[config.mk]
export PLATFORM = ihp-sg13g2
export DESIGN_NAME = multicycle_xpsr_flag_unit_flat
export DESIGN_NICKNAME = d
export VERILOG_FILES = /design/src/rtl/multicycle_xpsr_flag_unit_if.sv /design/src/rtl/multicycle_xpsr_flag_unit.sv /design/src/flat_wrapper.sv
export SDC_FILE = /design/constraint.sdc
export NUM_CORES = 1
export LEC_CHECK = 0
export BUFFER_PORTS_ARGS = -buffer_cell sg13g2_buf_1
export CAP_MARGIN = 20
export CELL_PAD_IN_SITES_DETAIL_PLACEMENT = 1
export CELL_PAD_IN_SITES_GLOBAL_PLACEMENT = 1
export CORE_AREA = 22 22 85 88
export DETAILED_ROUTE_END_ITERATION = 10
export DIE_AREA = 0 0 107 110
export HOLD_SLACK_MARGIN = 0.08
export PLACE_DENSITY_LB_ADDON = 0.12
export REMOVE_ABC_BUFFERS = 1
export SYNTH_ARGS = -nofsm -noshare
export SYNTH_HDL_FRONTEND = slang
export SYNTH_SLANG_ARGS = --single-unit
[constraint.sdc]
create_clock -name clk -period 0.8 [get_ports clk]
set_input_delay 0.08 -clock clk [delete_from_list [all_inputs] [get_ports clk]]
set_output_delay 0.08 -clock clk [all_outputs]
set_load 0.1 [all_outputs]
[src/rtl/multicycle_xpsr_flag_unit_if.sv]
// ---------------------------------------------------------------------------
// multicycle_xpsr_flag_unit_if
//
// Purpose: bundles the signals between the multicycle controller/datapath
// and the xPSR flag unit. It groups the instruction and state context, the
// ALU flag sources, the direct-write path, the condition query and the flag
// results.
//
// Modports:
//   master - controller/datapath side. It drives INSTRUCTION, state,
//            alu_flags, shifter_carry, logical_op, flag_wr_en, flag_wr_data
//            and cond. It observes flagUpdate, flags, cond_pass and upd_done.
//   slave  - flag unit side. It uses the same signals with the directions
//            reversed.
//
// Optional feature macro: XPSR_SHADOW_EN adds flag_save, flag_restore and
// shadow_flags.
// ---------------------------------------------------------------------------
interface multicycle_xpsr_flag_unit_if #(
    parameter int STATE_W = 4
) ();
    logic [31:0]        INSTRUCTION;
    logic [STATE_W-1:0] state;
    logic [3:0]         alu_flags;
    logic               shifter_carry;
    logic               logical_op;
    logic               flag_wr_en;
    logic [3:0]         flag_wr_data;
    logic [3:0]         cond;
    logic               flagUpdate;
    logic [3:0]         flags;
    logic               cond_pass;
    logic               upd_done;
`ifdef XPSR_SHADOW_EN
    logic               flag_save;
    logic               flag_restore;
    logic [3:0]         shadow_flags;
`endif

    modport master (
        output INSTRUCTION, state, alu_flags, shifter_carry, logical_op,
               flag_wr_en, flag_wr_data, cond,
`ifdef XPSR_SHADOW_EN
        output flag_save, flag_restore,
        input  shadow_flags,
`endif
        input  flagUpdate, flags, cond_pass, upd_done
    );

    modport slave (
        input  INSTRUCTION, state, alu_flags, shifter_carry, logical_op,
               flag_wr_en, flag_wr_data, cond,
`ifdef XPSR_SHADOW_EN
        input  flag_save, flag_restore,
        output shadow_flags,
`endif
        output flagUpdate, flags, cond_pass, upd_done
    );
endinterface

[src/rtl/multicycle_xpsr_flag_unit.sv]
// ---------------------------------------------------------------------------
// multicycle_xpsr_flag_unit
//
// Purpose: owns the NZCV flag register of the multicycle computer. The unit
// performs four jobs:
//   - It decodes in which controller states the ALU may write the flags.
//   - It arbitrates between direct (MSR-style) writes and ALU writes.
//   - It allows only one ALU flag write per instruction.
//   - It evaluates the 4-bit ARM condition field against the stored flags.
//
// Ports:
//   clk       - system clock, rising edge
//   reset_n   - synchronous active-low reset
//   flagBus   - multicycle_xpsr_flag_unit_if.slave. It carries:
//                 INSTRUCTION, state, alu_flags, shifter_carry, logical_op,
//                 flag_wr_en, flag_wr_data, cond (inputs)
//                 flagUpdate, flags, cond_pass, upd_done (outputs)
//
// Optional feature macro: XPSR_SHADOW_EN. When it is defined, the unit has a
// shadow flag register. flag_save copies the flags into the shadow register.
// flag_restore copies the shadow register back into the flags. Asserting both
// swaps the two values.
// ---------------------------------------------------------------------------
module multicycle_xpsr_flag_unit #(
    parameter int          STATE_W       = 4,
    parameter logic [15:0] UPDATE_STATES = 16'h11C0,
    parameter int          FETCH_STATE   = 0,
    parameter int          SBIT_POS      = 20
) (
    input logic                        clk,
    input logic                        reset_n,
    multicycle_xpsr_flag_unit_if.slave flagBus
);

    logic [3:0]  flags_q,   flags_d;
    logic        updDone_q, updDone_d;
    logic [31:0] stateWide;
    logic        inUpd;
    logic        isFetch;
    logic        flagUpdate;
    logic [3:0]  aluValue;
    logic        nFlag, zFlag, cFlag, vFlag;
    logic        condPass;
`ifdef XPSR_SHADOW_EN
    logic [3:0]  shadow_q, shadow_d;
`endif

    // The mask covers only state codes 0..15. Wider state codes beyond the
    // mask are not update states.
    always_comb begin
        stateWide = 32'(flagBus.state);
        inUpd     = 1'b0;
        if (stateWide < 32'd16) begin
            inUpd = UPDATE_STATES[stateWide[3:0]];
        end
        isFetch    = (flagBus.state == STATE_W'(FETCH_STATE));
        flagUpdate = inUpd & flagBus.INSTRUCTION[SBIT_POS] & ~updDone_q
                     & ~flagBus.flag_wr_en;
    end

    // Logical ops take the carry from the barrel shifter and keep the old V.
    always_comb begin
        aluValue = flagBus.alu_flags;
        if (flagBus.logical_op) begin
            aluValue = {flagBus.alu_flags[3:2], flagBus.shifter_carry, flags_q[0]};
        end
    end

    // Next-state selection for the flag registers, lowest priority first so
    // that each later assignment overrides the earlier ones. The ALU write
    // has the lowest priority. A direct write overrides it. A restore from
    // the shadow register overrides both.
    always_comb begin
        flags_d = flags_q;
        if (flagUpdate) begin
            flags_d = aluValue;
        end
        if (flagBus.flag_wr_en) begin
            flags_d = flagBus.flag_wr_data;
        end
`ifdef XPSR_SHADOW_EN
        shadow_d = shadow_q;
        if (flagBus.flag_save) begin
            shadow_d = flags_q;
        end
        if (flagBus.flag_restore) begin
            flags_d = shadow_q;
        end
`endif
    end

    // Once-per-instruction guard. A fetch state clears the guard, and the
    // clear wins over a set on the same edge.
    always_comb begin
        updDone_d = updDone_q;
        if (flagUpdate) begin
            updDone_d = 1'b1;
        end
        if (isFetch) begin
            updDone_d = 1'b0;
        end
    end

    // State registers. The reset branch does not read any input, so an X on
    // state while reset_n is low cannot reach the registers.
    always_ff @(posedge clk) begin
        if (!reset_n) begin
            flags_q   <= 4'b0000;
            updDone_q <= 1'b0;
`ifdef XPSR_SHADOW_EN
            shadow_q  <= 4'b0000;
`endif
        end else begin
            flags_q   <= flags_d;
            updDone_q <= updDone_d;
`ifdef XPSR_SHADOW_EN
            shadow_q  <= shadow_d;
`endif
        end
    end

    // ARM condition decode on the stored flags. Code F is reserved and
    // never passes.
    always_comb begin
        {nFlag, zFlag, cFlag, vFlag} = flags_q;
        condPass = 1'b0;
        case (flagBus.cond)
            4'h0: condPass = zFlag;
            4'h1: condPass = ~zFlag;
            4'h2: condPass = cFlag;
            4'h3: condPass = ~cFlag;
            4'h4: condPass = nFlag;
            4'h5: condPass = ~nFlag;
            4'h6: condPass = vFlag;
            4'h7: condPass = ~vFlag;
            4'h8: condPass = cFlag & ~zFlag;
            4'h9: condPass = ~cFlag | zFlag;
            4'hA: condPass = (nFlag == vFlag);
            4'hB: condPass = (nFlag != vFlag);
            4'hC: condPass = ~zFlag & (nFlag == vFlag);
            4'hD: condPass = zFlag | (nFlag != vFlag);
            4'hE: condPass = 1'b1;
            default: condPass = 1'b0;
        endcase
    end

    assign flagBus.flagUpdate = flagUpdate;
    assign flagBus.flags      = flags_q;
    assign flagBus.upd_done   = updDone_q;
    assign flagBus.cond_pass  = condPass;
`ifdef XPSR_SHADOW_EN
    assign flagBus.shadow_flags = shadow_q;
`endif

endmodule

[src/flat_wrapper.sv]
// flat-port wrapper written by rule: the top's interface ports become plain ports
module multicycle_xpsr_flag_unit_flat 
#(
    parameter int          STATE_W       = 4,
    parameter logic [15:0] UPDATE_STATES = 16'h11C0,
    parameter int          FETCH_STATE   = 0,
    parameter int          SBIT_POS      = 20
)
  (clk, reset_n, flagBus_INSTRUCTION, flagBus_state, flagBus_alu_flags, flagBus_shifter_carry, flagBus_logical_op, flagBus_flag_wr_en, flagBus_flag_wr_data, flagBus_cond, flagBus_flagUpdate, flagBus_flags, flagBus_cond_pass, flagBus_upd_done);
  multicycle_xpsr_flag_unit_if #(.STATE_W(STATE_W)) flagBus_i ();
  input logic clk;
  input logic reset_n;
  input wire logic [$bits(flagBus_i.INSTRUCTION)-1:0] flagBus_INSTRUCTION;
  input wire logic [$bits(flagBus_i.state)-1:0] flagBus_state;
  input wire logic [$bits(flagBus_i.alu_flags)-1:0] flagBus_alu_flags;
  input wire logic [$bits(flagBus_i.shifter_carry)-1:0] flagBus_shifter_carry;
  input wire logic [$bits(flagBus_i.logical_op)-1:0] flagBus_logical_op;
  input wire logic [$bits(flagBus_i.flag_wr_en)-1:0] flagBus_flag_wr_en;
  input wire logic [$bits(flagBus_i.flag_wr_data)-1:0] flagBus_flag_wr_data;
  input wire logic [$bits(flagBus_i.cond)-1:0] flagBus_cond;
  output wire logic [$bits(flagBus_i.flagUpdate)-1:0] flagBus_flagUpdate;
  output wire logic [$bits(flagBus_i.flags)-1:0] flagBus_flags;
  output wire logic [$bits(flagBus_i.cond_pass)-1:0] flagBus_cond_pass;
  output wire logic [$bits(flagBus_i.upd_done)-1:0] flagBus_upd_done;
  assign flagBus_i.INSTRUCTION = flagBus_INSTRUCTION;
  assign flagBus_i.state = flagBus_state;
  assign flagBus_i.alu_flags = flagBus_alu_flags;
  assign flagBus_i.shifter_carry = flagBus_shifter_carry;
  assign flagBus_i.logical_op = flagBus_logical_op;
  assign flagBus_i.flag_wr_en = flagBus_flag_wr_en;
  assign flagBus_i.flag_wr_data = flagBus_flag_wr_data;
  assign flagBus_i.cond = flagBus_cond;
  assign flagBus_flagUpdate = flagBus_i.flagUpdate;
  assign flagBus_flags = flagBus_i.flags;
  assign flagBus_cond_pass = flagBus_i.cond_pass;
  assign flagBus_upd_done = flagBus_i.upd_done;
  multicycle_xpsr_flag_unit #(.STATE_W(STATE_W), .UPDATE_STATES(UPDATE_STATES), .FETCH_STATE(FETCH_STATE), .SBIT_POS(SBIT_POS)) u_core (.clk(clk), .reset_n(reset_n), .flagBus(flagBus_i));
endmodule
Yosys cells after proc, flatten, opt, wreduce, memory -nomap -nowiden

Memory sizes are Yosys's and may differ from the RTL's.
Cells that the tools add are included.

Magnitude comparators: 1
Equality and inequality tests: 17
Muxes and demuxes: 5
Bitwise logic cells: 14
Reduce and logical (&&, ||, !) cells: 5

Operators by type and width:

| kind                                                        | count |
|---|---|
| == test 4 bit (second input constant)                       | 7 |
| == test 4 x 3 -> 1 bit (second input constant)              | 4 |
| case mux 1 bit (15 select lines)                            | 1 |
| == test 4 x 2 -> 1 bit (second input constant)              | 2 |
| zero test 4 bit                                             | 2 |
| 2-to-1 mux 4 bit                                            | 2 |
| inverter 1 bit                                              | 7 |
| AND 1 bit                                                   | 5 |
| less-than comparator 4 x 5 -> 1 bit (second input constant) | 1 |
| == test 4 x 1 -> 1 bit (second input constant)              | 1 |
| 2-to-1 mux 2 bit                                            | 1 |
| != test 2 x 1 -> 1 bit (second input constant)              | 1 |
| OR 1 bit                                                    | 2 |
| AND reduction 2 bit                                         | 1 |
| nonzero test 2 bit                                          | 1 |
| OR reduction 2 bit                                          | 1 |
| == test 1 bit                                               | 1 |
| 2-to-1 mux 1 bit                                            | 1 |
| != test 1 bit                                               | 1 |

Register bits: 5
Memory bits (read-only): 16
Input port bits: 53
Output and inout bits: 7
Word-level logic and storage cells: 46
Memories kept: 1

Memories:

| name             | depth | bits a word | rd ports | clocked after memory_dff | wr ports | line                            | text |
|---|---|---|---|---|---|---|---|
| (name not given) | 16    | 1           | 1        | 0                        | 0        | multicycle_xpsr_flag_unit.sv:54 | `inUpd = UPDATE_STATES[stateWide[3:0]];` |

Longest topological paths before layout

Gate-level depths: netlist of the first run.

Word-level depth: 7
Depth in mapped cells: 5
Depth with buffers taken out: 5

Least setup slack after synthesis of the first run

No wires, ideal clock.

Path type: reg-to-reg
Start: reg u_core.updDone_q (netlist: u_core.flagBus.upd_done)
End: reg u_core.updDone_q (netlist: u_core.flagBus.upd_done)
Setup time: 0.133 ns
Arrival: 1.792 ns
Required time: 0.667 ns
Slack: -1.125 ns
Cell stages (with the launch flop): 5
Buffers on the path: 0
Clock period less this slack: 1.925 ns
Cell sequence: dfrbpq_1 -> nand2b_1 -> nor3_1 -> nor2_1 -> nor3_1

Cells in the longest elaborated chain, start to end: 3

RTL lines:

| item                   | line                             | text |
|---|---|---|
| start, declared        | multicycle_xpsr_flag_unit.sv:36  | `logic updDone_q, updDone_d;` |
| start signal, assigned | multicycle_xpsr_flag_unit.sv:115 | `updDone_q <= updDone_d;` |
| inverter 1 bit         | multicycle_xpsr_flag_unit.sv:57  | `flagUpdate = inUpd & flagBus.INSTRUCTION[SBIT_POS] & ~updDone_q` |
| AND 1 bit              | multicycle_xpsr_flag_unit.sv:57  |  |
| AND 1 bit              | multicycle_xpsr_flag_unit.sv:58  | `& ~flagBus.flag_wr_en;` |
| net flagBus_flagUpdate | flat_wrapper.sv:21               | `output wire logic [$bits(flagBus_i.flagUpdate)-1:0] flagBus_flagUpdate;` |

The timed path passes the listed nets, and every way through them passes these cells.
A chain may end at the register's enable or synchronous reset.

Worst setup path after layout of the first run

Start: reg u_core.flags_q[0] (netlist: u_core.flagBus.flags[0])
End: out flagBus_cond_pass

Cells in the longest elaborated chain, start to end: 3
Elaborated cells between the ends (all ways): 6
Those cells by class: 2 x eq/ne; 1 x mux; 3 x bitwise

RTL lines:

| item                                           | line                                                               | text |
|---|---|---|
| start, declared                                | multicycle_xpsr_flag_unit.sv:35                                    | `logic [3:0] flags_q, flags_d;` |
| start signal, assigned                         | multicycle_xpsr_flag_unit.sv:114                                   | `flags_q <= flags_d;` |
| != test 1 bit or == test 1 bit (tied branches) | n/a                                                                |  |
| OR 1 bit or AND 1 bit (tied branches)          | multicycle_xpsr_flag_unit.sv:141, multicycle_xpsr_flag_unit.sv:140 |  |
| case mux 1 bit (15 select lines) *             | multicycle_xpsr_flag_unit.sv:127                                   | `case (flagBus.cond)` |
| end, declared                                  | flat_wrapper.sv:23                                                 | `output wire logic [$bits(flagBus_i.cond_pass)-1:0] flagBus_cond_pass;` |

Mark *: on every way between the ends. The rest lies on a longest branch, timed or not.

==> results of run 1 <==
worst reg2reg max path, delay by kind of cell (launching register included):
kind	cells	stage delay (ns)
simple gates	2	0.26
compound gates	1	0.07
mux	1	0.21
flops	1	0.18
registers in the layout, summed over array words and instances, names as in the netlist:
signal / count
u_core.flagBus.flags: 4
u_core.flagBus.upd_done: 1
layer usage:
metal / global-route usage / share of wire / vias to the layer above
Metal1: - / - / 310
Metal2: 0.08538 / 0.59 / 253
Metal3: 0.04586 / 0.41 / 0
Metal4: 0 / 0 / 0
Metal5: 0 / 0 / -
power breakdown:
group | switching, mW | internal [mW]
clock network | 0.0651 | 0.0773
logic | 0.173 | 0.118
registers | 0.00544 | 0.357
total | 0.244 | 0.552
final cells by class:
class                      count  area share
clock buffer                   3     0.02075
clock inverter                 1    0.004149
inverter                       8     0.03320
multi-input combinational     46      0.4094
sequential                     5      0.1881
tie                            5     0.02766
timing repair buffer          47      0.3167
through the flow:
step	setup WS (ns)	utilization	power (mW)	hold WS [ns]
after global routing	-0.3764	0.3247	0.8330	0.1086
after detailed placement	-0.1514	0.3000	0.6454	0.2469
final	-0.2850	0.3247	0.7959	0.09293
after floorplan	-1.125	-	0.5343	0.1671
after CTS	-0.3001	0.3148	0.7928	0.09057
after global placement	-0.1273	0.3000	0.6433	0.2523
placed cells by master (no fill, tap or decap):
master,n
sg13g2_a21o_1,1
sg13g2_a21oi_1,4
sg13g2_a21oi_2,2
sg13g2_a22oi_1,1
sg13g2_buf_1,37
sg13g2_buf_2,6
sg13g2_buf_4,5
sg13g2_buf_8,2
sg13g2_dfrbpq_1,4
sg13g2_dfrbpq_2,1
sg13g2_inv_1,9
sg13g2_mux2_1,3
sg13g2_mux2_2,2
sg13g2_nand2_1,2
sg13g2_nand2b_1,4
sg13g2_nand2b_2,1
sg13g2_nand3_1,2
sg13g2_nand3b_1,1
sg13g2_nor2_1,3
sg13g2_nor2_2,2
sg13g2_nor2b_1,1
sg13g2_nor3_2,3
sg13g2_nor4_1,1
sg13g2_o21ai_1,8
sg13g2_tiehi,5
sg13g2_xnor2_1,3
sg13g2_xor2_1,2
how the worst min path moves through the flow:
stage,startpoint,end,slack [ns]
detailed placement,flagBus_flag_wr_data[1],u_core.flagBus.flags[1],0.25
global route,flagBus_flag_wr_data[1],u_core.flagBus.flags[1],0.11
finish,flagBus_flag_wr_data[1],u_core.flagBus.flags[1],0.09
CTS,flagBus_flag_wr_data[1],u_core.flagBus.flags[1],0.09
floorplan,reset_n,u_core.flagBus.flags[0],0.17
global placement,flagBus_flag_wr_data[1],u_core.flagBus.flags[1],0.25
cells by family (layout without fill, tap and decap cells):
logic type,Yosys count,count (layout)
AOI/OAI and AO/OA,16,16
xor gates and xnor gates,5,5
buffers and inverters,8,59
DFF,5,5
muxes,5,5
other,1,5
and+or+nand+nor,20,20
what timing repair did:
item,4_1_cts,5_1_grt
setup endpoints to repair,5,7
setup buffers,2,2
resized for setup,4,5
pin swaps,4,5
==> results.txt, run 1 <==
The net total in the final layout came out at 169. In the synthesized netlist the dominant register cell turns out to be sg13g2_dfrbpq_1. The worst hold path was traced through 3 stages. Including well taps, the total number of placed cells is 108. In this run the worst hold path is classified as in -> reg.

The initial antenna violation count is 0. The insertion delay to the later sink of the worst-skew pair came out at 0.14 ns. The area of the die came out at 0.01177 mm².

The worst reg-to-reg path cell count is 4. The period utilization came out at 1.356. The first global-routing pass estimated 3873 µm of wire. The critical path arrival came out at 1.01 ns.

The final number of setup-violating endpoints is 6. The flow ran to the end, but the final reports show violations. The layout has 338 filler cells. The worst register-to-register path has a setup slack of -0.04 ns. In this run the remaining antenna-violating nets after routing total 0.

The startpoint of the worst register-to-register path is u_core.flagBus.upd_done. The total grt overflow is 0. For this configuration, the core starts out at a cell density of 0.1958. Once routing completed, OpenROAD measured the worst setup slack at -0.2850 ns. The endpoint of the worst register-to-register path is u_core.flagBus.flags[3]. The required time of the worst setup path came out at 0.72 ns. After detailed routing, the number of vias per cell comes to 4.896. On the critical path the largest part of the delay comes from XOR/XNOR gates. The number of synthesis warnings came out at 1. The maximum number of pins on one net before global-route repair came out at 7. Wire segments on Metal3 add up to 1036 µm in the final route. The final number of hold-violating endpoints is 0. Across the placement rows, the number of tap cells is 0. The leakage power is 161.3 nW. The critical path starts at u_core.flagBus.flags[0]. The CTS tree is done.

Of the post-synthesis cell area, the part taken by muxes is 0.1193. The repair_antennas step left the layout with diodes totalling 0. The signal on the critical path passes through xor2_1 -> mux2_1 -> nor2_1 -> xnor2_1 -> o21ai_1 -> buf_8. The post-synthesis instance total came out at 60. The slowest cell on the critical path is sg13g2_dfrbpq_1.

The number of standard-cell rows in the floorplan is 17. The footprint of the multi-input gates came out at 537.1 µm². The cell area after placement is 0.001212 mm².

The final worst clock skew is 0.002606 ns. The post-synth design cell area is 791.1 µm². The checks that failed: setup timing. The die is 107 µm wide.

The number of pins exceeding their max-slew limit in the final report came to 0. After clock tree synthesis, the flow added hold-fix buffers numbering 0. The number of DRC violations after detailed-routing iteration 0 is 22.

Derived from the worst setup path, the maximum achievable clock frequency is 0.9217 GHz. For this run, the detailed router's first-pass iteration total came to 3. Of all nets on the critical path, the largest fanout is 2. The number of clock buffers added by TritonCTS is 3. Of the total synthesized cell area, the portion taken by XOR and XNOR cells is 0.09175. The largest vdd supply drop is 3193 µV. The final non-filler cell total is 115.

The capturing element type of the critical path is an output port. The wire length reported by the detailed router came out at 2533 µm. The sequential standard cell area is 246.8 µm². The placeable core region is 0.004041 mm². In this run the number of H-tree levels came out at 1. The post-DP HPWL came out at 2170 µm. The number of unique standard cell types used by synthesis came out at 20. By area the synthesized netlist is led by sg13g2_dfrbpq_1 (31%), sg13g2_o21ai_1 (9.2%), sg13g2_a21oi_1 (6.9%), sg13g2_mux2_1 (6.9%), sg13g2_nand2b_1 (5.7%).

The cell taking the most area after synthesis is sg13g2_dfrbpq_1. The tool flagged a number of max-cap violations equal to 0. At the pin with the least slew margin, the transition time is 0.1983 ns. Setup repair after global routing could not meet its margin everywhere. During I/O placement, the number of pins put on the boundary was 60. The area of all placed cells without fillers came out at 0.001312 mm². The number of port buffers came out at 28. The area growth from synthesis to layout is 65.83%. The clock slew seen by the registers of the worst setup and hold paths is 0.04 ns. The share of the Yosys chip area taken by registers is 0.3096. Measured against its own limit, the worst slew margin works out to 0.9209. The root buffer selected by CTS is sg13g2_buf_2. The CTS sink count came out at 5. In this design, the stage delay of the slowest critical-path cell is 0.19 ns. The largest buffer count on any clock path is 2. From bottom edge to top edge, the die measures 110 µm. After synthesis, the largest family of logic cells by area is simple AND/OR/NAND/NOR gates.

Setup total negative slack on the finished layout was measured at -0.4751 ns. After detailed routing, the average wire length per cell comes to 22.03 µm. The termination of the worst setup path is flagBus_cond_pass. The post-synthesis compound-gate area fraction came out at 0.1903. Of the total synthesized cell area, the portion taken by AND, OR, NAND and NOR gates is 0.2248. The Metal2 wire length came out at 1496 µm. The worst setup path is launched from a flop. In the synthesized netlist, the cells that appear most often are sg13g2_inv_1 (8), sg13g2_o21ai_1 (8), sg13g2_a21oi_1 (6), sg13g2_dfrbpq_1 (5), sg13g2_nand2b_1 (5). After synthesis the netlist holds a flip-flop and latch count of 5. The count of vias placed by the detailed router came out at 563.

The power density over the cells is 606.7 mW/mm². Routability-driven placement finished with a final weighted congestion of 0.5061. The number of max-fanout violations in the final report is 0. Counting I/O delays and the setup requirement, the final critical path takes 1.085 ns. The global router's overall resource usage came out at 0.03172.

Of the post-synthesis cell area, the dominant cell type holds 0.3096. The fraction of final layout cells sized beyond drive strength 1 is 0.2087. The critical setup path kind is reg -> out. The via count of the first global-routing pass came out at 623. In this run the number of cells on the critical path is 6. The synthesized area divided by synthesized cell count is 13.18 µm².

The Metal4 wire length is 0 µm. In the routed design, unresolved DRC markers number 0. The worst path buffer plus inverter count is 1.
Power figures use the tool's default switching activity.
==> run 2, diff against run 1 <==
Settings changed: BUFFER_PORTS_ARGS -buffer_cell sg13g2_buf_1 to -buffer_cell sg13g2_buf_2, GPL_TIMING_DRIVEN set to 0.
==> results.txt, run 2 (synthesis results as in run 1) <==
The count of vias placed by the detailed router was 502 (-11%). TritonCTS built the clock tree. The depth of the CTS H-tree was 1 (unchanged). The largest vdd supply drop was 3587 µV (+12%). The achievable clock frequency was 0.9083 GHz (-1.5%). The final number of hold-violating endpoints came out at 0 (unchanged).

The total negative slack came out at -0.4061 ns (+0.06908 ns). The area of the die came to 0.01177 mm² (unchanged). The nature of the critical path startpoint is a flop. The largest buffer count on any clock path is 2 (unchanged). The total internal power came out at 0.5434 mW (-1.5%). The width of the die is 107 µm (unchanged).

The fraction of final layout cells sized beyond drive strength 1 came to 0.4141 (+0.2054). The final critical-path required period is 1.101 ns (+0.01601 ns). The cell area after placement came to 0.001074 mm² (-11%).

The critical setup path kind is reg -> out. The maximum fanout along the worst path is 2 (unchanged). The area of all placed cells without fillers came out at 0.001192 mm² (-9.1%). The number of max-fanout violations in the final report is 0 (unchanged). The global router's overall resource usage is 0.02929 (-0.002426). The total of fill cells in the finished design was 320 (-5.3%).

The total grt overflow came out at 0 (unchanged). The final weighted congestion in routability-driven placement came out at 0.5064 (about the same). The period utilization came to 1.376 (+0.02001). Setup repair after global routing could not meet its margin everywhere. The clock slew seen by the registers of the worst setup and hold paths is 0.04 ns (about the same). The final number of setup-violating endpoints came to 5 (-1).

The number of flip-flops in the largest register was 4 (unchanged). The final routed wire length divided by cell count is 23.61 µm (+7.2%). The placeable core region came to 0.004041 mm² (unchanged). The Metal4 wire length is 3 µm (+3 µm). The number of buffers created by CTS is 3 (unchanged). The power share of the combinational group is 0.347 (-0.019). The post-DP HPWL was 1988 µm (-8.4%).

The maximum number of pins on one net before global-route repair is 7 (unchanged). The insertion delay to the later sink of the worst-skew pair came out at 0.14 ns (about the same). The net switching power figure is 0.2386 mW (-2.2%).

The via count of the first global-routing pass is 579 (-7.1%). The leakage power came out at 173.4 nW (+7.5%). The max-capacitance violation count is 0 (unchanged). In this run the clock root is driven by a sg13g2_buf_2.

The initial antenna violation count is 0 (unchanged). The final worst clock skew came out at 0.001899 ns (-0.0007062 ns). The number of DRC violations after detailed-routing iteration 0 is 32 (+45%). The number of inserted diodes is 0 (unchanged). The count of hold buffers inserted by post-cts repair is 0 (unchanged). The number of pins exceeding their max-slew limit in the final report is 0 (unchanged). The number of port buffers came to 28 (unchanged). The final core area utilization is 0.2950 (-0.02964). The share of power burned in the clock network is 0.186 (+0.007).

The number of standard-cell rows in the floorplan is 17 (unchanged). The relative slew slack came out at 0.9127 (-0.008245). The wire length reported by the detailed router is 2337 µm (-7.7%). The Metal2 wire length is 1302 µm (-13%).

The number of well taps came to 0 (unchanged). The final reports fail on setup timing. The effective utilization at floorplan is 0.1958 (unchanged).

The library cell used most frequently in the layout, excluding fill and tap cells, is sg13g2_buf_2. The critical path arrival is 1.02 ns (about the same). The run finished, with violations left. The number of top-level pins is 60 (unchanged).

The sequential standard cell area was 248.6 µm² (+0.74%). The total Metal3 wirelength after detailed routing came out at 1032 µm (-0.39%). The footprint of the multi-input gates came out at 518.9 µm² (-3.4%).

The final worst slack is -0.3010 ns (-0.01600 ns). The vertical die dimension came out at 110 µm (unchanged). The library cells used most frequently in the layout, excluding fill and tap cells, are sg13g2_buf_2 (29), sg13g2_inv_1 (9), sg13g2_o21ai_1 (8). The path class of the tightest hold or removal check is in -> reg.

The wire length of the first global-routing pass came to 3520 µm (-9.1%). The switching power share of the total came out at 0.3050 (-0.001407). Compared with the post-synthesis result, the final layout area differs by 50.69%. The capturing element type of the critical path is an output port. The length of the first detailed-routing pass in iterations was 4 (+1). The mean number of vias per cell is 5.071 (+3.6%). The actual transition at the worst max-transition pin is 0.2190 ns (+0.02067 ns).

The share of total power in sequential cells was 0.467 (+0.012). The CTS sink count came out at 5 (unchanged). The net total in the final layout is 153 (-9.5%).

The DRC violation count after routing is 0 (unchanged). The number of nets still failing antenna checks after routing is 0 (unchanged). The required time of the worst setup path came out at 0.72 ns (about the same). The power density over the cells was 656.2 mW/mm² (+8.2%).
## run 2: changes by cell type in the layout (fill, tap and decap cells not counted)
cell             change
sg13g2_buf_4         -4
sg13g2_buf_2        +23
sg13g2_a21oi_1       +2
sg13g2_buf_1        -35
sg13g2_dfrbpq_2      +1
sg13g2_nor3_2        -1
sg13g2_dfrbpq_1      -1
sg13g2_a21oi_2       -2
sg13g2_nor3_1        +1
## run 2: layout make-up
cell class / count / area share
clock buffers: 3 / 0.02283
clock inverters: 1 / 0.004566
inverters: 8 / 0.03653
multi-input cells: 46 / 0.4353
flip-flops and latches: 5 / 0.2085
tie cells: 5 / 0.03044
repair buffers: 31 / 0.2618
## run 2: per-stage QoR
step / power, mW / setup slack, ns / hold slack [ns] / std cells
after detailed placement: 0.6156 / -0.2958 / 0.2606 / 92
after floorplan: 0.5343 / -1.125 / 0.1671 / 64
after CTS: 0.7856 / -0.3282 / 0.1046 / 99
final: 0.7822 / -0.3010 / 0.1102 / 99
after global placement: 0.6135 / -0.2749 / 0.2571 / 92
after global routing: 0.8269 / -0.3908 / 0.1242 / 99
## run 2: critical path, cell delays in order, from the launching register on
cell             delay (ns)
sg13g2_dfrbpq_2        0.20
sg13g2_xor2_1          0.14
sg13g2_mux2_1          0.13
sg13g2_nor2_2          0.03
sg13g2_xnor2_1         0.09
sg13g2_o21ai_1         0.13
sg13g2_buf_8           0.14
## run 2: power by group through the flow
| stage | clock network, mW | registers [mW] | logic, mW |
|---|---|---|---|
| floorplan | 0 | 0.420 | 0.114 |
| global placement | 0 | 0.370 | 0.244 |
| detailed placement | 0 | 0.370 | 0.246 |
| CTS | 0.150 | 0.365 | 0.271 |
| global route | 0.168 | 0.366 | 0.292 |
| finish | 0.145 | 0.365 | 0.271 |
## run 2: worst paths after layout
path | startpoint | to | slack (ns) | cells past startpoint
setup reg to reg | u_core.flagBus.upd_done | u_core.flagBus.flags[1] | -0.04 | 4
setup / recovery | u_core.flagBus.flags[0] | flagBus_cond_pass | -0.30 | 6
hold / removal | flagBus_flag_wr_data[1] | u_core.flagBus.flags[1] | 0.11 | 3
hold reg to reg | u_core.flagBus.upd_done | u_core.flagBus.upd_done | 0.34 | 2
## run 2: what timing repair did
action,in CTS,in global routing
pin swaps,2,5
setup buffers,3,0
hold endpoints to repair,0,0
resized for setup,8,3
endpoints found under the setup margin,5,8
## run 2: routing by layer
| layer | global-route usage | part of all wire |
|---|---|---|
| Metal5 | 0 | 0 |
| Metal4 | 0 | 0.0013 |
| Metal3 | 0.04459 | 0.44 |
| Metal2 | 0.07598 | 0.56 |
==> run 3, diff against run 2 <==
Settings changed: CORE_AREA 22 22 85 88 to unset, CORE_MARGIN set to 22, CORE_UTILIZATION set to 20, DIE_AREA 0 0 107 110 to unset, HOLD_SLACK_MARGIN 0.08 to 0.06.
Clock period 0.8 ns to 0.95 ns, I/O delays scaled along.
==> results.txt, run 3 (synthesis results as in run 1) <==
The max-capacitance violation count came out at 0 (unchanged). The length of the first detailed-routing pass in iterations is 4 (unchanged). The count of hold buffers inserted by post-cts repair came out at 0 (unchanged).

The number of DRC violations after detailed-routing iteration 0 came out at 33 (+3.1%). The maximum number of pins on one net before global-route repair came to 7 (unchanged). The power density over the cells was 560.6 mW/mm² (-15%). The clock slew seen by the registers of the worst setup and hold paths is 0.04 ns (about the same). STA classifies the critical path endpoint as an output port. The synthesis-to-finish area growth came out at 47.02%. The final number of setup-violating endpoints came out at 1 (-4).

The critical path is of the reg -> out type. The number of standard-cell rows in the floorplan is 16 (-1). The worst register-to-register path ends at u_core.flagBus.flags[1]. The number of port buffers came out at 28 (unchanged).

The final critical-path required period came out at 1.103 ns. The final worst clock skew is 0.001676 ns (-0.0002238 ns). The relative slew slack is 0.9141 (+0.001392). The count of vias placed by the detailed router is 482 (-4.0%). The number of flip-flops in the largest register came to 4 (unchanged).

The number of stages on the worst hold path came out at 3 (unchanged). The net total in the final layout was 152 (-0.65%). The total grt overflow is 0 (unchanged). The largest buffer count on any clock path came out at 2 (unchanged). The wire length reported by the detailed router is 2317 µm (-0.86%).

The area of the die came out at 0.01143 mm² (-2.9%). The mean number of vias per cell is 4.918 (-3.0%). The footprint of the multi-input gates came out at 502.6 µm² (-3.1%). The largest vdd supply drop came out at 3053 µV (-15%).

The final worst slack is -0.1529 ns (+0.1481 ns). The longest individual stage delay on the worst path came to 0.19 ns (about the same). The most common cell after layout, fill and taps aside is sg13g2_buf_2. The required time of the worst setup path came to 0.85 ns (+0.13 ns). The insertion delay to the later sink of the worst-skew pair was 0.15 ns (about the same). The largest delay contributor family on the critical path is XOR/XNOR gates. The sequential standard cell area came to 248.6 µm² (unchanged). The final reports fail on setup timing. The number of inserted diodes is 0 (unchanged). The actual transition at the worst max-transition pin was 0.2155 ns (-0.003488 ns). The final number of hold-violating endpoints came out at 0 (unchanged). The depth of the CTS H-tree came out at 1 (unchanged). The via count of the first global-routing pass is 548 (-5.4%). The final weighted congestion in routability-driven placement is 0.5096 (+0.63%). The worst reg-to-reg path cell count was 4 (unchanged). The critical path arrival came out at 1.01 ns (about the same). The post-DP HPWL came out at 1987 µm (about the same). For hold timing, the worst endpoint is u_core.flagBus.flags[1]. The number of well taps was 0 (unchanged). The vertical die dimension was 106.9 µm (-2.8%). The effective utilization at floorplan is 0.2096 (+0.01384).

The placeable core region is 0.003774 mm² (-6.6%). The leakage power came out at 159.7 nW (-7.9%). The total power consumption of the routed design is 0.6519 mW (-17%). The number of nets still failing antenna checks after routing is 0 (unchanged). The final core area utilization came to 0.3082 (+0.01316). The number of top-level pins came out at 60 (unchanged). The worst setup slack before clock tree synthesis is -0.1194 ns (+0.1765 ns). The width of the die is 106.9 µm (-0.10%). The worst setup path is launched from a flop. The CTS sink count is 5 (unchanged).

The initial antenna violation count came out at 0 (unchanged). The maximum fanout along the worst path was 2 (unchanged). The achievable clock frequency came out at 0.9067 GHz. The period utilization came out at 1.161.

The number of buffers created by CTS came to 3 (unchanged). The startpoint identified for the worst hold timing path is flagBus_flag_wr_data[1]. The number of pins exceeding their max-slew limit in the final report is 0 (unchanged). In the layout the commonest cells are sg13g2_buf_2 (30), sg13g2_inv_1 (9), sg13g2_o21ai_1 (8). The tightest min-delay check is of the in -> reg type. The run finished, with violations left. The startpoint of the worst register-to-register path is u_core.flagBus.upd_done. The global router's overall resource usage was 0.03030 (+0.001004). The final routed wire length divided by cell count was 23.64 µm (+0.16%). Clock tree synthesis selected as its root buffer the cell sg13g2_buf_2. The fraction of final layout cells sized beyond drive strength 1 came out at 0.3878 (-0.02639).

The number of max-fanout violations in the final report is 0 (unchanged). The critical path goes through xor2_1 -> mux2_1 -> nor2_1 -> xnor2_1 -> o21ai_1 -> buf_8. The worst hold slack after final layout came out at 0.1241 ns (+0.01396 ns). Among all stages on the critical path, the largest delay is contributed by sg13g2_dfrbpq_2. The worst path buffer plus inverter count is 1 (unchanged). The wire length of the first global-routing pass is 3470 µm (-1.4%).

The minimum setup slack among reg-to-reg paths came out at 0.08 ns (+0.12 ns). The DRC violation count after routing came out at 0 (unchanged). The total of fill cells in the finished design came out at 301 (-5.9%).

The CTS tree is done. Setup repair after global routing could not meet its margin everywhere.
## run 3: cell types whose count changed in the layout (fill, tap and decap cells not counted)
cell             delta
sg13g2_nor2_2       -1
sg13g2_nor3_1       +1
sg13g2_buf_4        -1
sg13g2_nor3_2       -1
sg13g2_buf_2        +1
sg13g2_buf_1        -1
sg13g2_nor2_1       +1
sg13g2_nand2b_2     -1
sg13g2_nand2b_1     +1
## run 3: how the worst max path moves through the flow
stage	startpoint	endpoint	slack, ns	depth (start not counted)
after floorplan	u_core.flagBus.upd_done	u_core.flagBus.upd_done	-0.98	4
after global placement	u_core.flagBus.flags[3]	flagBus_cond_pass	-0.13	6
after detailed placement	u_core.flagBus.flags[0]	flagBus_cond_pass	-0.12	6
after CTS	u_core.flagBus.flags[3]	flagBus_cond_pass	-0.17	6
after global routing	u_core.flagBus.flags[3]	flagBus_cond_pass	-0.25	7
final	u_core.flagBus.flags[3]	flagBus_cond_pass	-0.15	6
## run 3: power breakdown
group | total, mW | switching, mW | internal (mW)
Combinational | 0.222 | 0.134 | 0.0881
Sequential | 0.307 | 0.00529 | 0.301
Clock | 0.123 | 0.0579 | 0.0652
## run 3: layout make-up
| class | count | area share |
|---|---|---|
| multi-input cells | 46 | 0.4321 |
| repair buffers | 30 | 0.2574 |
| flip-flops and latches | 5 | 0.2137 |
| inverters | 8 | 0.03744 |
| tie cells | 5 | 0.03120 |
| clock buffers | 3 | 0.02340 |
| clock inverters | 1 | 0.004680 |
## run 3: repair_timing
item | in CTS | in global routing
endpoints found under the hold margin | 0 | 0
resized for setup | 5 | 2
setup buffers | 2 | 0
pin swaps | 2 | 0
endpoints found under the setup margin | 2 | 2
## run 3: metal layers
metal / share of wire / wire (µm) / up-vias / global-route usage
Metal4: 0.0043 / 10 / 0 / 0
Metal1: - / - / 278 / -
Metal2: 0.53 / 1217 / 202 / 0.07624
Metal5: 0 / 0 / - / 0
Metal3: 0.47 / 1088 / 2 / 0.04863
## run 3: worst min-delay path: cells and delay by family
family	cells	cell delay, ns
compound gates	1	0.05
buf+inv	1	0.06
simple gates	1	0.03
## run 3: through the flow
stage          cell area (µm²)  setup TNS [ns]  instances
6_report                  1163         -0.1529         98
5_1_grt                   1163         -0.2504         98
4_1_cts                   1147         -0.1685         98
3_5_place_dp              1074         -0.1194         92
3_3_place_gp              1074         -0.1261         92
2_1_floorplan            820.1          -2.850         64
